`src/rtl/lcd_msg_arbiter.sv`:
```
// Round-robin arbiter that copies one requester's 32-character message into the
// LCD display buffer, then holds it on screen for a dwell period before re-arbitrating.
module lcd_msg_arbiter #(
  parameter int unsigned N_REQ        = 4,
  parameter int unsigned DWELL_CYCLES = 50000000
) (
  input  logic                       CLOCK_50,
  input  logic                       Reset,
  input  logic [N_REQ-1:0]           req,
  input  logic [N_REQ*256-1:0]       msg,
  output logic [1:0][15:0][7:0]      characters,
  output logic [N_REQ-1:0]           grant,
  output logic [N_REQ-1:0]           ack,
  output logic                       busy
);

  localparam int unsigned OW = $clog2(N_REQ);
  localparam logic [25:0] DWELL_LOAD = (DWELL_CYCLES == 0) ? 26'd0 : 26'(DWELL_CYCLES - 1);

  typedef enum logic [1:0] {IDLE, COPY, DWELL} state_t;

  state_t            state, state_n;
  logic [N_REQ-1:0]  grant_n, ack_n;
  logic [4:0]        idx, idx_n;
  logic [25:0]       cnt, cnt_n;
  logic [OW-1:0]     last_grant, last_n;
  logic [OW-1:0]     owner, owner_n;
  logic [OW-1:0]     cand, win;
  logic              found;
  int unsigned       probe;
  logic [7:0]        char_byte;

  assign busy      = (state != IDLE);
  assign char_byte = msg[{owner, idx, 3'b000} +: 8];

  always_ff @(posedge CLOCK_50 or negedge Reset) begin
    if (!Reset) begin
      state      <= IDLE;
      grant      <= '0;
      ack        <= '0;
      idx        <= '0;
      cnt        <= '0;
      last_grant <= OW'(N_REQ - 1);
      owner      <= '0;
      characters <= {32{8'h20}};
    end else begin
      state      <= state_n;
      grant      <= grant_n;
      ack        <= ack_n;
      idx        <= idx_n;
      cnt        <= cnt_n;
      last_grant <= last_n;
      owner      <= owner_n;
      if (state == COPY) characters[idx[4]][idx[3:0]] <= char_byte;
    end
  end

  always_comb begin
    state_n = state;
    grant_n = grant;
    ack_n   = '0;
    idx_n   = idx;
    cnt_n   = cnt;
    last_n  = last_grant;
    owner_n = owner;
    found   = 1'b0;
    win     = '0;
    probe   = 0;
    cand    = '0;

    // First requester found scanning from last_grant+1 wins.
    for (int unsigned i = 1; i <= N_REQ; i++) begin
      probe = (32'(last_grant) + i) % N_REQ;
      cand  = OW'(probe);
      if (!found && req[cand]) begin
        found = 1'b1;
        win   = cand;
      end
    end

    unique case (state)
      IDLE: begin
        if (found) begin
          grant_n      = '0;
          grant_n[win] = 1'b1;
          owner_n      = win;
          last_n       = win;
          idx_n        = '0;
          state_n      = COPY;
        end
      end
      COPY: begin
        idx_n = idx + 5'd1;
        if (idx == 5'd31) begin
          grant_n = '0;
          ack_n   = grant;
          if (DWELL_CYCLES == 0) begin
            state_n = IDLE;
          end else begin
            cnt_n   = DWELL_LOAD;
            state_n = DWELL;
          end
        end
      end
      DWELL: begin
        if (cnt == '0) state_n = IDLE;
        else           cnt_n   = cnt - 26'd1;
      end
      default: state_n = IDLE;
    endcase
  end

endmodule

```
`config.mk`:
```
export PLATFORM = ihp-sg13g2
export DESIGN_NAME = lcd_msg_arbiter
export DESIGN_NICKNAME = d
export VERILOG_FILES = /design/src/rtl/lcd_msg_arbiter.sv
export SDC_FILE = /design/constraint.sdc
export NUM_CORES = 1
export LEC_CHECK = 0
export ABC_AREA = 1
export BUFFER_PORTS_ARGS = -buffer_cell sg13g2_buf_2
export CAP_MARGIN = 20
export CELL_PAD_IN_SITES_DETAIL_PLACEMENT = 0
export CELL_PAD_IN_SITES_GLOBAL_PLACEMENT = 2
export CORE_MARGIN = 17
export CORE_UTILIZATION = 26
export CTS_CLUSTER_SIZE = 8
export DETAILED_ROUTE_END_ITERATION = 10
export MAX_ROUTING_LAYER = Metal4
export PLACE_DENSITY = 0.85
export SYNTH_ARGS = -nofsm -noshare
export SYNTH_HDL_FRONTEND = slang
export SYNTH_SLANG_ARGS = --single-unit
```
`constraint.sdc`:
```
create_clock -name CLOCK_50 -period 2 [get_ports CLOCK_50]
set_input_delay 0.1 -clock CLOCK_50 [delete_from_list [all_inputs] [get_ports CLOCK_50]]
set_output_delay 0.1 -clock CLOCK_50 [all_outputs]
set_load 0.005 [all_outputs]
```
==> summary by stage, run 1 <==
Timing
The number of endpoints with negative hold slack in the final report is 0. The number of max-fanout violations in the final report is 0. After layout, the worst setup slack is -112.5 ps. The post-route fraction of the period consumed by the critical path is 105.6%. In this run the tightest slew margin relative to its limit is 85.28%. Setup violations remaining at the end of the flow were counted as 119. Derived from the worst setup path, the maximum achievable clock frequency is 0.4734 GHz.

At the pin with the least slew margin, the transition time is 369.2 ps. The final period demand of the worst path is 2113 ps. On the final layout, the worst clock skew is 20.33 ps. The max-slew violation count was 0. Setup repair after global routing could not meet its margin everywhere. The setup TNS is -5587 ps.

Cells and area
Relative to the synthesized area, the layout overhead comes to 48.10%. The library cell used most frequently in the layout, excluding fill and tap cells, is sg13g2_nand2_1. The share of layout cells above drive strength 1 is 33.51%.

In the layout the commonest cells are sg13g2_nand2_1 (1525), sg13g2_buf_2 (1412), sg13g2_nor2_1 (478). After routing the design area is 0.06252 sq mm. The count of nets after finishing is 6526.

The count of cells in the finished layout, fillers not included, comes to 5504.

Worst setup path
The critical path arrival is 2260 ps. In this run the worst path has a maximum fanout of 8. The worst setup path is captured at a flip-flop.

The signal on the critical path passes through buf_8 -> nor2_2 -> buf_8 -> buf_1 -> a22oi_1 -> nand2_1 -> nand2_1 -> nand3_1 -> nand3_1 -> nand3_1 -> buf_8 -> buf_16 -> nand3_1 -> nand2_1. Together, buffers and inverters on the worst path number 5. The highest cell delay on the worst timing path is 240 ps. The cell repeated most along the worst path is sg13g2_nand3_1.

Among all stages on the critical path, the largest delay is contributed by sg13g2_dfrbpq_2. The sort of element at the start of the critical path is a flip-flop. The kind of cell adding the most delay to the critical path is simple AND/OR/NAND/NOR gates. The critical path start-end classification is reg -> reg. At the worst endpoint, the required time is 2150 ps.

CTS
The maximum clock path buffer count is 3. The clock latency on the worst-skew pair is 290 ps. The CTS tree is built.

The number of clock buffers inserted by TritonCTS is 47. The clock drives 301 sinks. The clock-pin slew on the worst setup and hold paths is 40 ps.

The root buffer cell is sg13g2_buf_16. The H-tree was split into 3 levels.

Floorplanning
The number of rows in the core area is 106. In this run the standard cell core region covers 0.1612 sq mm. The die footprint is 0.1909 sq mm. Measured along the y axis, the die boundary spans 436.9 um. For this configuration, the core starts out at a cell density of 26.19%.

The count of boundary I/O pins is 1295. The horizontal die dimension is 436.9 um. The number of tapcells is 0.

Global routing
In the global route stage, overall resource usage came out at 19.95%. The maximum number of pins on one net before global-route repair is 9. The first global-routing pass estimated 297000 um of wire. The initial antenna violation count is 7. The total global routing overflow is 0. The number of global-route vias before repair came to 32410.

Drt
The total length of routed wires is 224300 um. The number of DRC violations after detailed routing is 0. Dividing the detail-routed wire length by the instance count gives 40.76 um. Detailed routing placed a total of 10750 um of wire on Metal4.

The Metal3 wire length is 109100 um. The starting DRC count in detailed routing is 2215. After detailed routing, the wire length on Metal2 is 104500 um. The detail route stage leaves a number of antenna-violating nets equal to 0. The via-per-instance ratio is 5.817. Summing over every cut layer, the via total after detailed routing is 32020. The first detailed-routing pass ran for 5 iterations.

Logic synthesis
Sorting the synthesized cells by area gives the leading types as sg13g2_dfrbpq_1 (35%), sg13g2_nand2_1 (27%), sg13g2_nand3_1 (9.6%), sg13g2_nor2_1 (9.3%), sg13g2_buf_2 (4.1%). The synthesized cell area is 0.04221 sq mm. The total of flip-flops plus latches after synthesis is 301. The total of warnings raised by yosys is 1. The per-instance average area after synthesis is 11.17 sq um. The cell count after synthesis came out at 3780. After synthesis, the largest area contributor takes up 34.93% of total cell area.

The number of different library cells in the post-synthesis netlist is 27. The post-synth net total is 4810. The dominant cell type by area after synthesis is sg13g2_dfrbpq_1.

For this run, the register share of the synthesized area comes to 34.93%.

Status
The run finished, with violations left. The checks that failed: setup timing.

Job
The tool flagged a number of max-cap violations equal to 0.

Placed design
The congestion estimate from routability-driven global placement came to 0.7898. The number of placed cells counting well taps is 5412. After detailed placement, the total cell area comes to 0.05835 sq mm. The HPWL after detailed placement is 196000 um.

Port buffering added 1294 buffers.

Pwr
The analysis attributes to cell leakage a power of 6472 nW. Overall power consumption after layout is estimated at 14.58 mW. For this design the ratio of total power to cell area is 233.2 mW/mm^2.

VDD sags by at most 0.01017 V.

Worst hold path
The path class of the lowest-slack min-delay path is in -> async.
[stage by stage]
step / hold WS (ps) / setup WS, ps / utilization [%]
after floorplan: 197.0 / 405.4 / -
after global placement: 282.1 / -352.5 / 36.20
after detailed placement: 284.5 / -481.7 / 36.20
after CTS: 99.84 / -165.4 / 38.49
after global routing: 83.71 / -297.8 / 38.79
final: 139.2 / -112.5 / 38.79
[state kept, by name (all words and copies together), names as in the netlist]
signal,count
ack,4
characters,256
cnt,26
grant,4
idx,5
last_grant,2
owner,2
state,2
[repair_timing]
item                       4_1_cts  5_1_grt
gates resized for setup        167       73
hold buffers                     0        0
setup endpoints to repair      256      273
setup buffers                   34        8
pin swaps                       47       39
[Yosys cell counts, drive strengths merged]
| cell | number |
|---|---|
| or3 | 1 |
| o21ai | 149 |
| nand2 | 1590 |
| xnor2 | 1 |
| nor4 | 2 |
| a21o | 3 |
| a21oi | 29 |
| buf | 287 |
| nand3 | 447 |
| nand2b | 7 |
| nor2 | 544 |
| a22oi | 120 |
| and2 | 4 |
| or2 | 1 |
| nand3b | 6 |
| inv | 241 |
| nor2b | 14 |
| dfrbpq | 301 |
| nor3 | 33 |
[worst paths after layout]
| check | start | endpoint | slack (ps) | cells after the start |
|---|---|---|---|---|
| max in group asynchronous | Reset | characters[61] | 1190 | 4 |
| worst min register to register | characters[144] | characters[144] | 290 | 2 |
| worst max register to register | idx[0] | characters[155] | -110 | 14 |
| worst min-delay path | Reset | characters[35] | 140 | 1 |
| worst max-delay path | idx[0] | characters[155] | -110 | 14 |
| min in group CLOCK_50 | characters[144] | characters[144] | 290 | 2 |
[metal layers]
metal   up-vias  GRT usage [%]  part of all wire, %
Metal1    15550              -                    -
Metal5        -              -                    0
Metal4        0         0.2984                  4.8
Metal2    15480          32.80                   47
Metal3      986          25.43                   49
[final cells by class]
type                       count  area, sq um
inverter                     241         1325
timing repair buffer        1954        20510
sequential                   301        14750
clock buffer                  50         2246
fill                       11060        98650
antenna                        7        38.10
multi-input combinational   2951        23650
[where the power goes]
group | internal, mW | switching, mW | total [mW]
logic | 0.808 | 0.718 | 1.53
registers | 7.48 | 0.0271 | 7.51
clock network | 3.60 | 1.94 | 5.54
[cell families after synthesis]
logic type | count (synthesis) | synth area share, %
and+or+nand+nor | 2649 | 48.22
DFF | 301 | 34.93
buffers and inverters | 528 | 9.814
AOI/OAI and AO/OA | 301 | 7.000
xor gates and xnor gates | 1 | 0.03439
[worst reg2reg max path, stage by stage, from the launching register on]
cell	delay [ps]
sg13g2_dfrbpq_2	240
sg13g2_buf_8	100
sg13g2_nor2_2	50
sg13g2_buf_8	110
sg13g2_buf_1	130
sg13g2_a22oi_1	180
sg13g2_nand2_1	230
sg13g2_nand2_1	120
sg13g2_nand3_1	140
sg13g2_nand3_1	90
sg13g2_nand3_1	210
sg13g2_buf_8	170
sg13g2_buf_16	110
sg13g2_nand3_1	50
sg13g2_nand2_1	60
Power figures use the tool's default switching activity.
==> run 2, diff against run 1 <==
Settings changed: CELL_PAD_IN_SITES_GLOBAL_PLACEMENT 2 to 1, CORE_AREA set to 17 17 422 425, CORE_MARGIN 17 to not set, CORE_UTILIZATION 26 to not set, DIE_AREA set to 0 0 439 442, PLACE_DENSITY 0.85 to 0.71.
Clock period 2 ns to 1.7 ns, I/O delays scaled along.
==> run 2 against run 1 <==
  * The flow still finishes with violations (setup timing)
  * Critical endpoint is now characters[232]
  * Critical path depth is 4 higher
  * Sequential cell count stayed put
  * Utilization up 1.3 points
  * Combinational power increased by 22%
  * Cell count rose by 2.1%
  * First-iteration DRC count grew 10%
  * Maximum frequency shrank 5.0%
  * Hold slack improved by 150 ps
  * Sequential share of layout area decreased by 1.1 points
  * Cell area grew 4.9%
  * Sequential power increased by 18%
  * Wire length fell by 0.67%
  * Largest cell class unchanged
==> summary by stage, run 2 (synthesis gave the netlist of run 1 again) <==
Drt
The first-pass iteration count of the detailed router is 7 (+2). The per-cell routed wire length was 39.67 um (-2.7%). The via-per-instance ratio came to 5.770 (-0.80%). The total length of routed wires is 222800 um (-0.67%). The number of nets still failing antenna checks after routing was 0 (unchanged).

The number of DRC violations after detailed routing was 0 (unchanged). The total number of vias is 32410 (+1.2%). The starting DRC count in detailed routing came to 2441 (+10%).

Floorplanning
The effective utilization at floorplan was 25.79% (-0.40 points). The count of boundary I/O pins was 1295 (unchanged). The die footprint came to 0.1940 sq mm (+1.6%). The floorplan core area is 0.1637 sq mm (+1.5%). The number of rows in the core area is 107 (+0.94%). The number of tapcells is 0 (unchanged). The die height came to 442 um (+1.2%). The horizontal die dimension is 439 um (+0.47%).

Timing
Setup repair after global routing could not meet its margin everywhere. The maximum clock rate came to 0.4498 GHz (-5.0%). The worst clock skew on the final layout is 14.45 ps (-5.877 ps). The max-slew violation count is 0 (unchanged). The relative slew slack is 85.52% (+0.25 points). The final period demand of the worst path is 2223 ps (+110.7 ps). The number of endpoints with negative hold slack in the final report was 0 (unchanged). The worst hold slack is 291.3 ps (+152.0 ps). The transition time at the pin with the least slew margin is 363.0 ps (-6.230 ps).

The final count of negative-setup-slack endpoints is 281 (+140%). The post-route fraction of the period consumed by the critical path is 130.8% (+25 points). The number of max-fanout violations in the final report was 0 (unchanged). The final worst setup slack was -523.2 ps (-410.7 ps).

Placed design
The number of buffer cells added on primary ports is 1294 (unchanged). The number of placed cells counting well taps is 5507 (+1.8%). The final HPWL from detailed placement came to 193600 um (-1.2%). The final weighted congestion in routability-driven placement is 0.7985 (+1.1%).

Cells and area
The largest registers in the layout are characters (256), cnt (26), idx (5). The number of flip-flops in the largest register is 256 (unchanged). The count of nets after finishing was 6641 (+1.8%).

The count of placed standard cells in the final layout, fillers left out is 5617 (+2.1%). The count of filler cells inserted in the layout is 11000 (-0.55%). characters holds more flip-flops than any other register. From synthesis to final layout, the design area changed by 55.32%. The most common cell after layout, fill and taps aside is sg13g2_nand2_1. The share of layout cells above drive strength 1 is 35.69% (+2.2 points). Leaving out fill and tap cells, the most frequent cells in the layout are sg13g2_nand2_1 (1499), sg13g2_buf_2 (1442), sg13g2_nand3_1 (447).

Worst setup path
The endpoint identified for the worst register-to-register timing path is characters[232]. The worst register-to-register path begins at idx[0]. The sort of element at the start of the critical path is a flip-flop. The worst reg2reg path depth was 18 (+4).

The critical path start-end classification is reg -> reg. The endpoint required time on the critical path is 1850 ps (-300 ps). STA classifies the critical path endpoint as a flip-flop. The peak fanout along the critical path came to 8 (unchanged). The critical path arrival was 2370 ps (+110 ps). The worst setup slack for register-to-register paths is -520 ps (-410 ps).

Global routing
The total global routing overflow is 0 (unchanged). The all-layer global routing usage is 19.29% (-0.66 points). The initial antenna violation count is 4 (-3).

The maximum number of pins on one net before global-route repair is 9 (unchanged). The number of global-route vias before repair is 32600 (+0.58%). The global-route wire length before repair is 295100 um (-0.62%).

Worst hold path
Counting instances, the worst hold path has a depth of 2. The path class of the lowest-slack min-delay path is reg -> reg. The worst hold path endpoint is characters[34]. The startpoint identified for the worst hold timing path is characters[34].

CTS
The number of clock buffers inserted by TritonCTS is 47 (unchanged). The maximum level of the CTS H-tree came to 3 (unchanged). The clock-pin slew on the worst setup and hold paths is 30 ps (about the same). The clock sink count is 301 (unchanged). The maximum clock path buffer count is 3 (unchanged).

TritonCTS built the clock tree. CTS placed an instance of sg13g2_buf_16 at the clock tree root. The clock latency on the worst-skew pair is 280 ps (about the same).

Pwr
The power consumption is 17.10 mW (+17%). The static leakage is 6524 nW (+0.80%). The total power per unit cell area is 260.7 mW/mm^2 (+12%). The largest vdd supply drop is 0.01265 V (+24%).

Job
The max-capacitance violation count came to 0 (unchanged).

Status
The final reports fail on setup timing. The flow ran to the end, but the final reports show violations.
-- run 2: cell count changes in the layout (fill, tap and decap cells not counted) --
cell,change
sg13g2_a21oi_1,-1
sg13g2_a21oi_2,+1
sg13g2_antennanp,-3
sg13g2_buf_1,+12
sg13g2_buf_16,+38
sg13g2_buf_2,+30
sg13g2_buf_4,+5
sg13g2_buf_8,+28
sg13g2_dlygate4sd3_1,+1
sg13g2_inv_1,+2
sg13g2_nand2_1,-26
sg13g2_nand2_2,+26
sg13g2_nor2_1,-33
sg13g2_nor2_2,+33
-- run 2: final cells by class --
cell class	count	area (sq um)	area share [%]
Clock inverter	2	12.70	0.01937
Inverter	241	1323	2.017
Antenna cell	4	21.77	0.03321
Clock buffer	49	2223	3.390
Multi-Input combinational cell	2951	23870	36.41
Timing Repair Buffer	2069	23360	35.63
Sequential cell	301	14750	22.50
-- run 2: critical path: stages, from the launching register on --
cell and delay, ps:
sg13g2_dfrbpq_2 240, sg13g2_nor2_2 60, sg13g2_buf_8 120, sg13g2_buf_16 90, sg13g2_buf_16 70, sg13g2_buf_16 70
sg13g2_buf_16 70, sg13g2_nand2_2 30, sg13g2_nand2_2 50, sg13g2_nor2_2 110, sg13g2_nor2_2 60, sg13g2_nor2_2 60
sg13g2_nand3_1 270, sg13g2_nand3_1 110, sg13g2_nand3_1 280, sg13g2_buf_8 190, sg13g2_buf_16 90, sg13g2_nand3_1 40
sg13g2_nand2_1 60
-- run 2: how the worst max path moves through the flow --
stage | from | endpoint | slack [ps]
4_1_cts | idx[0] | characters[107] | -560
6_report | idx[0] | characters[232] | -520
2_1_floorplan | cnt[1] | cnt[12] | 110
3_3_place_gp | idx[0] | characters[187] | -860
3_5_place_dp | idx[0] | characters[179] | -860
5_1_grt | idx[1] | characters[210] | -720
-- run 2: report_power, final --
| part | internal, mW | switching (mW) |
|---|---|---|
| Clock | 4.20 | 2.21 |
| Sequential | 8.80 | 0.0266 |
| Combinational | 0.995 | 0.862 |
| Total | 14.0 | 3.10 |
-- run 2: metal layers --
| metal | wire, um | GRT usage (%) | share of wire (%) |
|---|---|---|---|
| Metal5 | 0 | - | 0 |
| Metal2 | 104100 | 31.56 | 47 |
| Metal4 | 10250 | 0.3649 | 4.6 |
| Metal3 | 108500 | 24.73 | 49 |
-- run 2: per-stage QoR --
stage	setup WS, ps	util (%)	cell area (sq um)	TNS, ps
after floorplan	105.4	-	42210	0
after global placement	-863.1	36.56	59830	-146180
after detailed placement	-861.7	36.58	59860	-176630
after CTS	-561.7	39.35	64400	-115120
after global routing	-722.5	40.06	65570	-161810
final	-523.2	40.06	65570	-102740
-- run 2: what timing repair did --
item	4_1_cts	5_1_grt
resized for setup	239	136
hold endpoints to repair	0	2
setup buffers	50	27
setup endpoints to repair	291	292
pin swaps	111	109
hold buffers	0	1
